[config.mk]
export PLATFORM = asap7
export DESIGN_NAME = dot_result_serializer
export DESIGN_NICKNAME = d
export VERILOG_FILES = /design/src/rtl/dot_result_serializer_pkg.sv /design/src/rtl/dot_result_serializer.sv
export SDC_FILE = /design/constraint.sdc
export NUM_CORES = 1
export LEC_CHECK = 0
export BUFFER_PORTS_ARGS = -buffer_cell BUFx2_ASAP7_75t_R
export CORE_ASPECT_RATIO = 1.25
export CORE_MARGIN = 1
export CORE_UTILIZATION = 55
export CORNER = WC
export CTS_BUF_LIST = BUFx8_ASAP7_75t_R
export DETAILED_ROUTE_END_ITERATION = 8
export PLACE_DENSITY = 0.76
export SYNTH_ARGS = -nofsm -noshare
export SYNTH_HDL_FRONTEND = slang
export SYNTH_SLANG_ARGS = --single-unit
[constraint.sdc]
# times in ps, capacitances in fF
create_clock -name clk -period 1264 [get_ports clk]
set_input_delay 63.2 -clock clk [delete_from_list [all_inputs] [get_ports clk]]
set_output_delay 63.2 -clock clk [all_outputs]
set_load 2 [all_outputs]
[src/rtl/dot_result_serializer_pkg.sv]
// dot_result_serializer_pkg: shared widths, byte count and serializer state encoding
package dot_result_serializer_pkg;
  localparam int SUM_W  = 19;
  localparam int ACC_W  = 24;
  localparam int BYTE_W = 8;
  localparam int NBYTES = ACC_W / BYTE_W;
  localparam int IDX_W  = $clog2(NBYTES);
  typedef enum logic {IDLE, SEND} state_e;
endpackage

[src/rtl/dot_result_serializer.sv]
// dot_result_serializer: accumulates adder-tree sums and streams snapshots LSB-first as bytes
module dot_result_serializer
  import dot_result_serializer_pkg::*;
#(
  parameter int SUM_W  = dot_result_serializer_pkg::SUM_W,
  parameter int ACC_W  = dot_result_serializer_pkg::ACC_W,
  parameter int BYTE_W = dot_result_serializer_pkg::BYTE_W
) (
  input  logic              clk,
  input  logic              rst,
  input  logic [SUM_W-1:0]  sum_in,
  input  logic              capture,
  input  logic              clear,
  input  logic              send,
  output logic [BYTE_W-1:0] out_data,
  output logic              out_valid,
  input  logic              out_ready,
  output logic              out_last,
  output logic              busy,
  output logic              ovf
);
  localparam int NB = ACC_W / BYTE_W;
  localparam int IW = (NB > 1) ? $clog2(NB) : 1;

  logic [ACC_W-1:0] acc_q, acc_d, sh_q, sh_d;
  logic [ACC_W:0]   add;
  logic             ovf_q, ovf_d;
  logic [IW-1:0]    idx_q, idx_d;
  state_e           state_q, state_d;
  logic             fire, last, start;

  always_comb begin
    add   = {1'b0, acc_q} + (ACC_W+1)'(sum_in);
    acc_d = clear ? (capture ? ACC_W'(sum_in) : '0) : (capture ? add[ACC_W-1:0] : acc_q);
    ovf_d = !clear && (ovf_q || (capture && add[ACC_W]));
  end

  always_ff @(posedge clk) begin
    if (rst) begin
      acc_q <= '0;
      ovf_q <= 1'b0;
    end else begin
      acc_q <= acc_d;
      ovf_q <= ovf_d;
    end
  end

  always_ff @(posedge clk) begin
    if (rst) begin
      state_q <= IDLE;
      idx_q   <= '0;
      sh_q    <= '0;
    end else begin
      state_q <= state_d;
      idx_q   <= idx_d;
      sh_q    <= sh_d;
    end
  end

  // the snapshot takes acc_q, so a same-cycle capture or clear is not included
  always_comb begin
    last    = idx_q == IW'(NB - 1);
    fire    = (state_q == SEND) && out_ready;
    start   = (state_q == IDLE) && send;
    state_d = (state_q == IDLE) ? (send ? SEND : IDLE) : ((fire && last) ? IDLE : SEND);
    sh_d    = start ? acc_q : (fire ? sh_q >> BYTE_W : sh_q);
    idx_d   = start ? '0 : (fire ? idx_q + IW'(1) : idx_q);
  end

  always_comb begin
    out_valid = state_q == SEND;
    busy      = state_q == SEND;
    out_data  = sh_q[BYTE_W-1:0];
    out_last  = (state_q == SEND) && last;
    ovf       = ovf_q;
  end
endmodule

Word level (Yosys, flattened, before mapping)
Index checks and enable logic that the tools add are counted.
{"block": "totals", "wordCells": 28, "out_inout_bits": 12, "inputBits": 25, "regBits": 52}
{"block": "op_classes", "n_reduce_logical": 11, "muxes": 8, "n_addsub": 2, "bitwise": 1, "eq_ne": 1}
{"op": "$mux W24", "count": 4}
{"op": "$add A24 B19 Y25", "count": 1}
{"op": "$mux W19", "count": 1}
{"op": "$logic_and A1 B1 Y1", "count": 6}
{"op": "$reduce_bool A2 Y1", "count": 2}
{"op": "$mux W1", "count": 3}
{"op": "$add A2 B1 Y2 const B", "count": 1}
{"op": "$eq A2 B2 Y1 const B", "count": 1}
{"op": "$reduce_or A2 Y1", "count": 1}
{"op": "$logic_not A1 Y1", "count": 1}
{"op": "$logic_or A1 B1 Y1", "count": 1}
{"op": "$not A1 Y1", "count": 1}

Longest topological paths before layout
Gate-level depths: netlist of the first run.
{"block": "logic_depth", "word_depth": 4, "mapped_depth": 12}

Least setup slack after synthesis of the first run
Ideal clock, no wire load.
{"block": "synth_path", "kind": "reg-to-reg", "startpoint": "register acc_q[0]", "endpoint": "register acc_q[10]", "period_less_slack_ps": 588.9, "stages_incl_launch_ff": 13, "arrival_time_ps": 580.7, "setup_slack_ps": 675.1, "n_path_buf": 1, "path_cell_list": "DFFHQNx1 -> INVx1 -> AND2x2 -> FAx1 -> INVx1 -> MAJx2 -> AO221x1 -> AO32x1 -> AO21x1 -> OA21x2 -> AO221x1 -> AO32x1 -> BUFx3"}
{"block": "synth_between", "elab_chain_len": 3}
{"element": "start, declared", "line_no": "dot_result_serializer.sv:25", "text": "logic [ACC_W-1:0] acc_q, acc_d, sh_q, sh_d;"}
{"element": "start signal, assigned", "line_no": "dot_result_serializer.sv:40", "text": "acc_q <= '0;"}
{"element": "start signal, assigned", "line_no": "dot_result_serializer.sv:43", "text": "acc_q <= acc_d;"}
{"element": "$add A24 B19 Y25", "line_no": "dot_result_serializer.sv:33", "text": "add = {1'b0, acc_q} + (ACC_W+1)'(sum_in);"}
{"element": "$mux W24 (2 in a row)", "line_no": "dot_result_serializer.sv:34", "text": "acc_d = clear ? (capture ? ACC_W'(sum_in) : '0) : (capture ? add[ACC_W-1:0] : acc_q);"}
No other way between the ends. The select of a mux whose other input is x is not followed.
A chain may end at the register's enable or synchronous reset.

Worst setup path after layout of the first run
{"block": "layout_path", "startpoint": "register acc_q[0]", "endpoint": "register acc_q[12]"}
Same word-level chain as after synthesis.

==> results of run 1 <==
==> metrics by stage <==
stage / util [%] / hold WS (ps) / area, sq um
6_report: 59.6 / 62.8 / 65.8
5_1_grt: 59.6 / 65.1 / 65.8
4_1_cts: 59.6 / 62.7 / 65.8
3_5_place_dp: 58.6 / 98.6 / 64.7
3_3_place_gp: 58.6 / 97.8 / 64.7
2_1_floorplan: - / 95.1 / 62.5
==> layout make-up <==
type	instances	area [sq um]	share of cell area (%)
timing repair buffer	40	2.92	4.43
inverter	66	2.93	4.45
clock buffer	5	0.875	1.33
tap	86	2.51	3.81
sequential	52	15.2	23.0
clock inverter	3	0.233	0.354
multi-input combinational	391	41.2	62.6
==> power by group through the flow <==
stage               combinational [uW]  clock (uW)  sequential (uW)
finish                            35.5        25.4             45.1
global route                      37.0        26.6             45.2
CTS                               35.3        25.3             45.0
detailed placement                35.2           0             46.4
global placement                  34.8           0             46.4
floorplan                         31.5           0             45.5
==> worst max-delay path, cell delays in order, from the launching register on <==
cell                  delay, ps
DFFHQNx1_ASAP7_75t_R         95
INVx1_ASAP7_75t_R            24
AND2x2_ASAP7_75t_R           37
FAx1_ASAP7_75t_R             60
INVx1_ASAP7_75t_R            39
MAJx2_ASAP7_75t_R            58
AO221x1_ASAP7_75t_R          60
AND4x1_ASAP7_75t_R           33
OR3x1_ASAP7_75t_R            60
OR3x1_ASAP7_75t_R            49
OA211x2_ASAP7_75t_R          57
OAI21x1_ASAP7_75t_R          19
==> per-layer routing <==
metal  wire length (microns)  track usage (%)
M2                       493             21.5
M3                       668             21.2
M4                        87             1.39
M5                        32             2.38
M6                         0                0
M7                         0                0
==> worst min path at each step <==
stage	startpoint	end	slack (ps)	depth (start not counted)
6_report	sum_in[13]	acc_q[13]	63	4
5_1_grt	sum_in[8]	acc_q[8]	65	3
4_1_cts	sum_in[13]	acc_q[13]	63	4
3_5_place_dp	ovf	ovf	99	2
3_3_place_gp	ovf	ovf	98	2
2_1_floorplan	ovf	ovf	95	2
==> state kept, by name (all words and copies together) (netlist names) <==
| signal | cells |
|---|---|
| acc_q | 24 |
| busy | 1 |
| ovf | 1 |
| sh_q | 24 |
| idx_q | 2 |
==> cell usage in the layout (no fill, tap or decap), types with 2 or more instances in the layout <==
cell / Yosys / routed
AO221x1_ASAP7_75t_R: 16 / 16
OR4x1_ASAP7_75t_R: 6 / 6
OAI21x1_ASAP7_75t_R: 9 / 9
AO21x2_ASAP7_75t_R: 3 / 3
OA211x2_ASAP7_75t_R: 21 / 21
AO32x1_ASAP7_75t_R: 14 / 14
BUFx2_ASAP7_75t_R: 42 / 40
AO21x1_ASAP7_75t_R: 39 / 39
NOR2x1_ASAP7_75t_R: 29 / 29
AOI21x1_ASAP7_75t_R: 8 / 8
XNOR2x1_ASAP7_75t_R: 2 / 2
AND2x2_ASAP7_75t_R: 46 / 46
NAND3x1_ASAP7_75t_R: 3 / 3
AOI211x1_ASAP7_75t_R: 3 / 3
NAND2x1_ASAP7_75t_R: 25 / 25
OR3x1_ASAP7_75t_R: 24 / 24
AND3x1_ASAP7_75t_R: 42 / 42
OA21x2_ASAP7_75t_R: 40 / 40
AO22x1_ASAP7_75t_R: 9 / 9
BUFx8_ASAP7_75t_R: 0 / 5
AOI221x1_ASAP7_75t_R: 2 / 2
AND4x1_ASAP7_75t_R: 8 / 8
OA222x2_ASAP7_75t_R: 2 / 2
MAJx2_ASAP7_75t_R: 8 / 8
DFFHQNx1_ASAP7_75t_R: 52 / 52
XNOR2x2_ASAP7_75t_R: 16 / 16
INVx1_ASAP7_75t_R: 64 / 65
OR2x2_ASAP7_75t_R: 6 / 6
==> logic make-up (layout without fill, tap and decap cells) <==
kind of cell | Yosys count | after routing | share of synthesized area [%]
AO/OA/AOI/OAI | 171 | 171 | 31.2
XOR/XNOR | 19 | 19 | 4.92
adder cells (fa/ha/maj) | 9 | 9 | 2.01
buffers and inverters | 110 | 114 | 9.86
flip-flops | 52 | 52 | 24.3
AND/OR/NAND/NOR | 192 | 192 | 27.8
==> results.rst, run 1 <==
.. list-table::
   :header-rows: 1

   * - Metric
     - Value
   * - Area inside the core boundary
     - 110 sq um
   * - Root cell of the clock tree
     - BUFx8_ASAP7_75t_R
   * - Width of the die
     - 11.5 microns
   * - Pin count of the biggest net entering global routing
     - 33
   * - Crit end category
     - register
   * - Count of buffers added by post-CTS timing repair for setup
     - 0
   * - Fill cell total of the finished layout
     - 607
   * - Full die area
     - 161 sq um
   * - Share of cells above drive strength 1
     - 35.2%
   * - Total Wirelength
     - 1280 microns
   * - Resized Gates After CTS
     - 0
   * - Wire length of the first global-routing pass
     - 2090 microns
   * - Most common cell in the synthesized netlist
     - INVx1_ASAP7_75t_R
   * - Biggest area consumer among synthesized cells
     - DFFHQNx1_ASAP7_75t_R
   * - Post-detail-place hpwl
     - 944 microns
   * - RR Startpoint
     - acc_q[0]
   * - Number of distinct library cells after synthesis
     - 40
   * - Avg WL per Cell
     - 1.99 microns
   * - Fmax
     - 1640 MHz
   * - Internal power
     - 70.6 uW
   * - Total via count in the routed design
     - 4,961
   * - Worst IR drop on VDD
     - 0.000690 V
   * - Number of antenna-violating nets in the routed design
     - 0
   * - Area growth syn-to-layout
     - 5.27%
   * - Setup repair after global routing missed its margin
     - no
   * - Part of the Yosys area used for sequential elements
     - 24.3%
   * - Syn avg cell area
     - 0.113 sq um
   * - Worst Path Required
     - 1316 ps
   * - H-Tree Depth
     - 2
   * - Share of Yosys cell area claimed by the top area cell type
     - 24.3%
   * - Setup slack on the worst flop-to-flop path
     - 655 ps
   * - GRT Total Usage
     - 9.66%
   * - Worst R2R End
     - acc_q[12]
   * - Path depth of the worst reg2reg path
     - 11
   * - IO Pins
     - 37
   * - Sink Count
     - 52
   * - Number of DRC markers in iteration 0
     - 182
   * - Top area cells in the synthesized netlist
     - DFFHQNx1_ASAP7_75t_R, OA21x2_ASAP7_75t_R, AND2x2_ASAP7_75t_R, AND3x1_ASAP7_75t_R, AO21x1_ASAP7_75t_R
   * - Vertical die dimension
     - 13.9 microns
   * - Power dissipated by switching net loads
     - 34.6 uW
   * - Part of the power in registers
     - 42.5%
   * - First-pass iteration count of the detailed router
     - 4
   * - Period Utilization, post-route
     - 48.2%
   * - Leakage power
     - 0.772 uW
   * - Worst EP arrival
     - 661 ps
   * - Most used DFF post-synth
     - DFFHQNx1_ASAP7_75t_R
   * - Syn Std Cell Area
     - 62.5 sq um
   * - Syn. warnings
     - 1
   * - Pin slew with the least headroom to its limit
     - 211 ps
   * - Post-layout minimum cycle time
     - 609 ps
   * - Setup violators final
     - 0
   * - Category of the most critical setup path
     - register to register
   * - Relative max-transition margin
     - 34.1%
   * - Buffer levels on the longest clock path
     - 2
   * - Number of rows in the core area
     - 43
   * - Placed Instances
     - 635
   * - Starting density of the core
     - 56.7%
   * - Status
     - finished, final reports clean
   * - Largest driver fanout on the critical path
     - 4
   * - Total power consumption of the routed design
     - 106 uW
   * - Startpoint of the most critical setup path
     - acc_q[0]
   * - Setup WS pre-CTS
     - 660 ps
   * - Number of antenna diodes
     - 0
   * - Net Count, Synth
     - 579
   * - Share of total power consumed by net switching
     - 32.7%
   * - Worst setup SP type
     - register
   * - Clock slew at the register clock pins of the worst setup and hold paths
     - 30 ps
   * - Vias in the first global route
     - 4,584
   * - Post-Syn Instances
     - 553
   * - Hold buffer count at CTS
     - 0
   * - Number of max-slew violations in the final report
     - 0
   * - Clk Latency, worst-skew pair
     - 72 ps
   * - Path type of the worst min-delay path
     - primary input to register
   * - Number of I/O port buffers
     - 36
   * - GRT overflow
     - 0
   * - Final #Nets
     - 582
   * - PnR worst setup slack
     - 655 ps
   * - Number of storage elements in the synthesis netlist
     - 52
   * - Timing endpoint of the critical path
     - acc_q[12]
   * - Pwr dens
     - 1610 mW/mm^2
   * - Finished Layout Cells
     - 643
   * - Number of clock buffers inserted by TritonCTS
     - 5
   * - Final estimated routing congestion in global placement
     - 0.550
   * - Combinational power share
     - 33.5%
   * - Maximum capacitance violations
     - 0
   * - Worst clock skew
     - 4.84 ps
   * - Most instantiated cells after synthesis
     - INVx1_ASAP7_75t_R, DFFHQNx1_ASAP7_75t_R, AND2x2_ASAP7_75t_R
   * - DR DRC count
     - 0
   * - Average vias per placed instance
     - 7.72
   * - Final hold viol count
     - 0
   * - Clock network fraction of total power
     - 24.0%
   * - Async set-or-reset flop fraction in the synthesized netlist
     - 0%
   * - Fin Setup TNS
     - 0 ps
   * - Clock tree from TritonCTS
     - done
Note: power is estimated with default switching activity, not from simulation.
==> run 2: changes to the inputs <==
Settings changed: PLACE_DENSITY 0.76 to 0.79.
Clock period 1264 ps to 488 ps, I/O delays scaled along.
==> run 2 against run 1 <==
Against the previous run: the run now ends with negative setup slack unresolved; sequential cell count unchanged; final area increased by 6.5%; hold slack got worse by 57 ps; register-to-register slack got worse by 700 ps; clock skew decreased by 0.51 ps; routed wire length increased by 6.9%; sequential share of layout area decreased by 1.4 points; critical path type unchanged; highest routed layer unchanged.
==> results.rst, run 2 (synthesis results as in run 1) <==
.. list-table::
   :header-rows: 1

   * - Metric
     - Value
   * - Status
     - finished with violations
   * - Violated checks
     - negative setup slack
   * - Post-detail-place hpwl
     - 1040 microns
   * - Finished Layout Cells
     - 698
   * - Tightest hold margin
     - 5.43 ps
   * - Avg WL per Cell
     - 1.96 microns
   * - Worst Path Required
     - 559 ps
   * - Pin count of the biggest net entering global routing
     - 28
   * - Average vias per placed instance
     - 7.54
   * - Slowest library cell on the worst path
     - DFFHQNx1_ASAP7_75t_R
   * - Area growth syn-to-layout
     - 12.2%
   * - Sink Count
     - 52
   * - Crit end category
     - register
   * - Share of total power consumed by net switching
     - 31.8%
   * - Relative max-transition margin
     - 34.7%
   * - Number of rows in the core area
     - 43
   * - Starting density of the core
     - 56.7%
   * - Path type of the worst min-delay path
     - primary input to register
   * - Leading cell type in the layout, fill and taps excluded
     - BUFx2_ASAP7_75t_R
   * - Number of buffers and inverters on the critical path
     - 2
   * - Category of the most critical setup path
     - register to register
   * - Worst setup SP type
     - register
   * - Final hold viol count
     - 0
   * - Setup violators final
     - 13
   * - Total power consumption of the routed design
     - 286 uW
   * - Number of antenna diodes
     - 0
   * - Maximum capacitance violations
     - 0
   * - Clock slew at the register clock pins of the worst setup and hold paths
     - 30 ps
   * - Placed Instances
     - 681
   * - Clock network fraction of total power
     - 24.0%
   * - Clk Latency, worst-skew pair
     - 72 ps
   * - GRT overflow
     - 0
   * - GRT Total Usage
     - 10.3%
   * - Width of the die
     - 11.5 microns
   * - Worst clock skew
     - 4.32 ps
   * - Final #Nets
     - 637
   * - Period Utilization, post-route
     - 110%
   * - PnR worst setup slack
     - -48.8 ps
   * - Clock tree from TritonCTS
     - done
   * - CP peak stage delay
     - 84 ps
   * - Vertical die dimension
     - 13.9 microns
   * - Placed standard-cell area
     - 68.1 sq um
   * - Top flop regs
     - acc_q (24), sh_q (24), idx_q (2)
   * - Setup repair after global routing missed its margin
     - yes
   * - Power dissipated by switching net loads
     - 91.0 uW
   * - H-Tree Depth
     - 2
   * - Number of antenna-violating nets in the routed design
     - 0
   * - Setup slack on the worst flop-to-flop path
     - -49 ps
   * - Internal power
     - 194 uW
   * - Buffer levels on the longest clock path
     - 2
   * - Worst IR drop on VDD
     - 0.00212 V
   * - Worst EP arrival
     - 608 ps
   * - Post-layout utilization of the core
     - 63.5%
   * - Share of cells above drive strength 1
     - 41.5%
   * - Final estimated routing congestion in global placement
     - 0.543
   * - Combinational power share
     - 36.0%
   * - IO Pins
     - 37
   * - Ordered cell list for the critical path
     - INVx1 -> AND2x2 -> FAx1 -> INVx1 -> MAJx2 -> AO221x1 -> AO32x1 -> AO21x1 -> OA21x2 -> AO221x1 -> AO32x1
   * - Number of I/O port buffers
     - 36
   * - Part of the power in registers
     - 40.0%
   * - Pwr dens
     - 4080 mW/mm^2
   * - DR DRC count
     - 0
   * - Wire length of the first global-routing pass
     - 2190 microns
   * - Most frequent cells in the layout
     - BUFx2_ASAP7_75t_R, INVx1_ASAP7_75t_R, DFFHQNx1_ASAP7_75t_R, AND2x2_ASAP7_75t_R, AND3x1_ASAP7_75t_R
   * - Fill cell total of the finished layout
     - 635
   * - Fmax
     - 1860 MHz
   * - Largest driver fanout on the critical path
     - 4
   * - Leakage power
     - 0.851 uW
   * - Total via count in the routed design
     - 5,261
   * - Number of max-slew violations in the final report
     - 0
   * - Pin slew with the least headroom to its limit
     - 209 ps
   * - Fin area
     - 70.1 sq um
   * - Number of DRC markers in iteration 0
     - 200
   * - Post-layout minimum cycle time
     - 537 ps
   * - Root cell of the clock tree
     - BUFx8_ASAP7_75t_R
   * - First-pass iteration count of the detailed router
     - 4
   * - Family with the most delay on the worst path
     - compound AO/OA/AOI/OAI gates
   * - Vias in the first global route
     - 4,758
   * - Area inside the core boundary
     - 110 sq um
   * - Full die area
     - 161 sq um
   * - Total Wirelength
     - 1370 microns
   * - Number of clock buffers inserted by TritonCTS
     - 5
run 2: path summary, 6_finish.rpt:
check | from | end | depth (start not counted)
worst min register to register | ovf | ovf | 2
worst max register to register | acc_q[0] | acc_q[10] | 11
worst min-delay path | rst | acc_q[13] | 3
worst max-delay path | acc_q[0] | acc_q[10] | 11
run 2: final cells by class:
cell class | instances | area (sq um) | share of cell area [%]
Clock inverter | 2 | 0.131 | 0.187
Multi-Input combinational cell | 391 | 41.3 | 58.9
Timing Repair Buffer | 95 | 7.06 | 10.1
Inverter | 66 | 2.93 | 4.18
Sequential cell | 52 | 15.2 | 21.6
Tap cell | 86 | 2.51 | 3.58
Clock buffer | 6 | 1.05 | 1.50
run 2: metal layers:
| metal | GRT usage [%] | wire [microns] | part of all wire [%] | vias up |
|---|---|---|---|---|
| M7 | 0 | 0 | 0 | - |
| M6 | 0 | 0 | 0 | 0 |
| M5 | 2.79 | 40 | 2.9 | 0 |
| M4 | 1.93 | 139 | 10 | 34 |
| M3 | 23.0 | 733 | 54 | 368 |
| M2 | 21.7 | 455 | 33 | 2811 |
| M1 | - | - | - | 2048 |
run 2: tightest hold or removal path, cell delays in order:
cell and delay, ps:
BUFx2_ASAP7_75t_R 19, BUFx2_ASAP7_75t_R 38, AOI21x1_ASAP7_75t_R 18
run 2: stage by stage:
step	worst slack, ps	TNS, ps
detailed placement	-65.7	-466
global placement	-64.2	-443
CTS	-51.7	-418
global route	-66.2	-635
finish	-48.8	-405
floorplan	-101	-684
run 2: power groups by stage:
| stage | Combinational, uW | Clock [uW] | Sequential, uW |
|---|---|---|---|
| final | 103 | 68.7 | 114 |
| after detailed placement | 100 | 0 | 118 |
| after global placement | 98.3 | 0 | 118 |
| after floorplan | 80.8 | 0 | 118 |
| after global routing | 107 | 71.4 | 115 |
| after CTS | 101 | 68.6 | 114 |
run 2: repair_timing:
item                                   4_1_cts  5_1_grt
setup endpoints to repair                   12       19
setup buffers                                4        4
endpoints found under the hold margin        2        0
pin swaps                                   10       13
hold buffers                                 1        0
resized for setup                            1        4
==> run 3: changes to the inputs <==
Settings changed: BUFFER_PORTS_ARGS -buffer_cell BUFx2_ASAP7_75t_R to -buffer_cell BUFx4_ASAP7_75t_R.
==> run 3 against run 2 <==
Against the previous run: the run still ends with negative setup slack unresolved; sequential power about the same; via count decreased by 2.4%; final area about the same; highest routed layer unchanged; cell count decreased by 1.7%; setup slack got worse by 8.4 ps; first-iteration DRC count decreased by 31%; power decreased by 1.5%; critical path type unchanged; sequential share of layout area about the same; clock skew about the same; largest cell class unchanged; hold slack improved by 0.45 ps; global-route usage decreased by 0.26 points; clock power decreased by 6.0%.
==> results.rst, run 3 (synthesis results as in run 1) <==
.. list-table::
   :header-rows: 1

   * - Metric
     - Value
   * - Fmax
     - 1830 MHz
   * - Sink Count
     - 52
   * - Number of antenna-violating nets in the routed design
     - 0
   * - Setup slack on the worst flop-to-flop path
     - -57 ps
   * - Root cell of the clock tree
     - BUFx8_ASAP7_75t_R
   * - Family with the most delay on the worst path
     - simple AND/OR/NAND/NOR gates
   * - Path depth of the worst reg2reg path
     - 11
   * - Area growth syn-to-layout
     - 12.2%
   * - Worst setup SP type
     - register
   * - Clk Latency, worst-skew pair
     - 72 ps
   * - Highest metal layer with signal wires
     - M5
   * - GRT Total Usage
     - 9.99%
   * - Status
     - finished with violations
   * - Number of antenna diodes
     - 0
   * - Number of buffers and inverters on the critical path
     - 2
   * - Starting density of the core
     - 56.7%
   * - Final estimated routing congestion in global placement
     - 0.539
   * - CP peak stage delay
     - 83 ps
   * - Vias in the first global route
     - 4,762
   * - Hold EP
     - acc_q[13]
   * - Number of cells on the worst hold path
     - 3
   * - Total power consumption of the routed design
     - 282 uW
   * - Post-layout minimum cycle time
     - 545 ps
   * - Final #Nets
     - 625
   * - Number of rows in the core area
     - 43
   * - Total via count in the routed design
     - 5,136
   * - Violated checks
     - negative setup slack
   * - Top flop regs
     - acc_q (24), sh_q (24), idx_q (2)
   * - Pwr dens
     - 4010 mW/mm^2
   * - Setup repair after global routing missed its margin
     - yes
   * - Fin area
     - 70.1 sq um
   * - Category of the most critical setup path
     - register to register
   * - M4 WL post-DR
     - 122 microns
   * - Clock tree from TritonCTS
     - done
   * - Tightest hold margin
     - 5.88 ps
   * - Worst clock skew
     - 4.34 ps
   * - Relative max-transition margin
     - 42.3%
   * - Placed standard-cell area
     - 68.7 sq um
   * - Number of DRC markers in iteration 0
     - 138
   * - Period Utilization, post-route
     - 112%
   * - Number of max-slew violations in the final report
     - 0
   * - Ordered cell list for the critical path
     - INVx1 -> AND2x2 -> FAx1 -> INVx1 -> MAJx2 -> AO221x1 -> AND4x1 -> OR3x1 -> OR3x1 -> OA211x2 -> OAI21x1
   * - Share of cells above drive strength 1
     - 40.0%
   * - Final hold viol count
     - 0
   * - M2 Routed Length
     - 459 microns
   * - Vertical die dimension
     - 13.9 microns
   * - Average vias per placed instance
     - 7.49
   * - Worst Path Required
     - 540 ps
   * - Maximum capacitance violations
     - 0
   * - Startpoint of the lowest-slack hold path
     - rst
   * - Pin count of the biggest net entering global routing
     - 26
   * - Pin slew with the least headroom to its limit
     - 184 ps
   * - Placed Instances
     - 674
   * - Path type of the worst min-delay path
     - primary input to register
   * - Area inside the core boundary
     - 110 sq um
   * - Buffer levels on the longest clock path
     - 2
   * - Full die area
     - 161 sq um
   * - Worst EP arrival
     - 597 ps
   * - First-pass iteration count of the detailed router
     - 4
   * - DR DRC count
     - 0
   * - Worst IR drop on VDD
     - 0.00174 V
   * - Crit end category
     - register
   * - Wire length on M3
     - 695 microns
   * - Finished Layout Cells
     - 686
   * - PnR worst setup slack
     - -57.2 ps
   * - Total Wirelength
     - 1310 microns
   * - Wire length of the first global-routing pass
     - 2150 microns
   * - Number of I/O port buffers
     - 36
   * - Worst R2R End
     - acc_q[12]
   * - Number of clock buffers inserted by TritonCTS
     - 5
   * - Leading cell type in the layout, fill and taps excluded
     - INVx1_ASAP7_75t_R
   * - Width of the die
     - 11.5 microns
   * - Most frequent cells in the layout
     - INVx1_ASAP7_75t_R, DFFHQNx1_ASAP7_75t_R, AND2x2_ASAP7_75t_R, AND3x1_ASAP7_75t_R, BUFx2_ASAP7_75t_R
   * - Slowest library cell on the worst path
     - DFFHQNx1_ASAP7_75t_R
   * - IO Pins
     - 37
   * - GRT overflow
     - 0
   * - Post-detail-place hpwl
     - 991 microns
   * - H-Tree Depth
     - 2
   * - Leakage power
     - 0.867 uW
   * - Setup violators final
     - 12
   * - Largest driver fanout on the critical path
     - 4
   * - RR Startpoint
     - acc_q[0]
   * - Avg WL per Cell
     - 1.91 microns
   * - Clock slew at the register clock pins of the worst setup and hold paths
     - 30 ps
run 3: layout make-up:
class,count,area [sq um]
repair buffers,83,7.23
well taps,86,2.51
multi-input cells,391,41.2
clock inverters,3,0.233
fillers,614,40.2
flip-flops and latches,52,15.2
inverters,66,2.93
clock buffers,5,0.875
run 3: where the power goes:
group,total (uW),switching (uW),internal (uW)
logic,103,49.5,52.5
registers,114,5.84,108
clock network,64.6,34.9,29.6
total,282,90.3,190
run 3: how the worst max path moves through the flow:
| stage | cells past startpoint | to | from |
|---|---|---|---|
| final | 11 | acc_q[12] | acc_q[0] |
| after global routing | 11 | acc_q[12] | acc_q[0] |
| after detailed placement | 11 | acc_q[12] | acc_q[0] |
| after global placement | 11 | acc_q[12] | acc_q[0] |
| after floorplan | 12 | acc_q[10] | acc_q[0] |
| after CTS | 11 | acc_q[12] | acc_q[0] |
run 3: tightest hold or removal path, delay by kind of cell:
kind	cells	cell delay, ps
compound gates	1	15
buf+inv	2	60
run 3: layer usage:
layer  up-vias  GRT usage (%)
M7           -              0
M6           0              0
M3         315           22.4
M1        2024              -
M5           0           2.20
M2        2770           21.9
M4          27           1.44
run 3: metrics by stage:
step / setup slack [ps] / setup TNS [ps] / util, %
floorplan: -101 / -684 / -
global placement: -60.5 / -426 / 62.2
detailed placement: -63.4 / -479 / 62.2
CTS: -59.0 / -470 / 63.4
global route: -74.5 / -646 / 63.6
finish: -57.2 / -435 / 63.6
run 3: repair_timing:
action	4_1_cts	5_1_grt
hold buffers	1	0
setup endpoints to repair	11	17
setup buffers	1	2
pin swaps	13	7
gates resized for setup	1	2
hold endpoints to repair	2	0
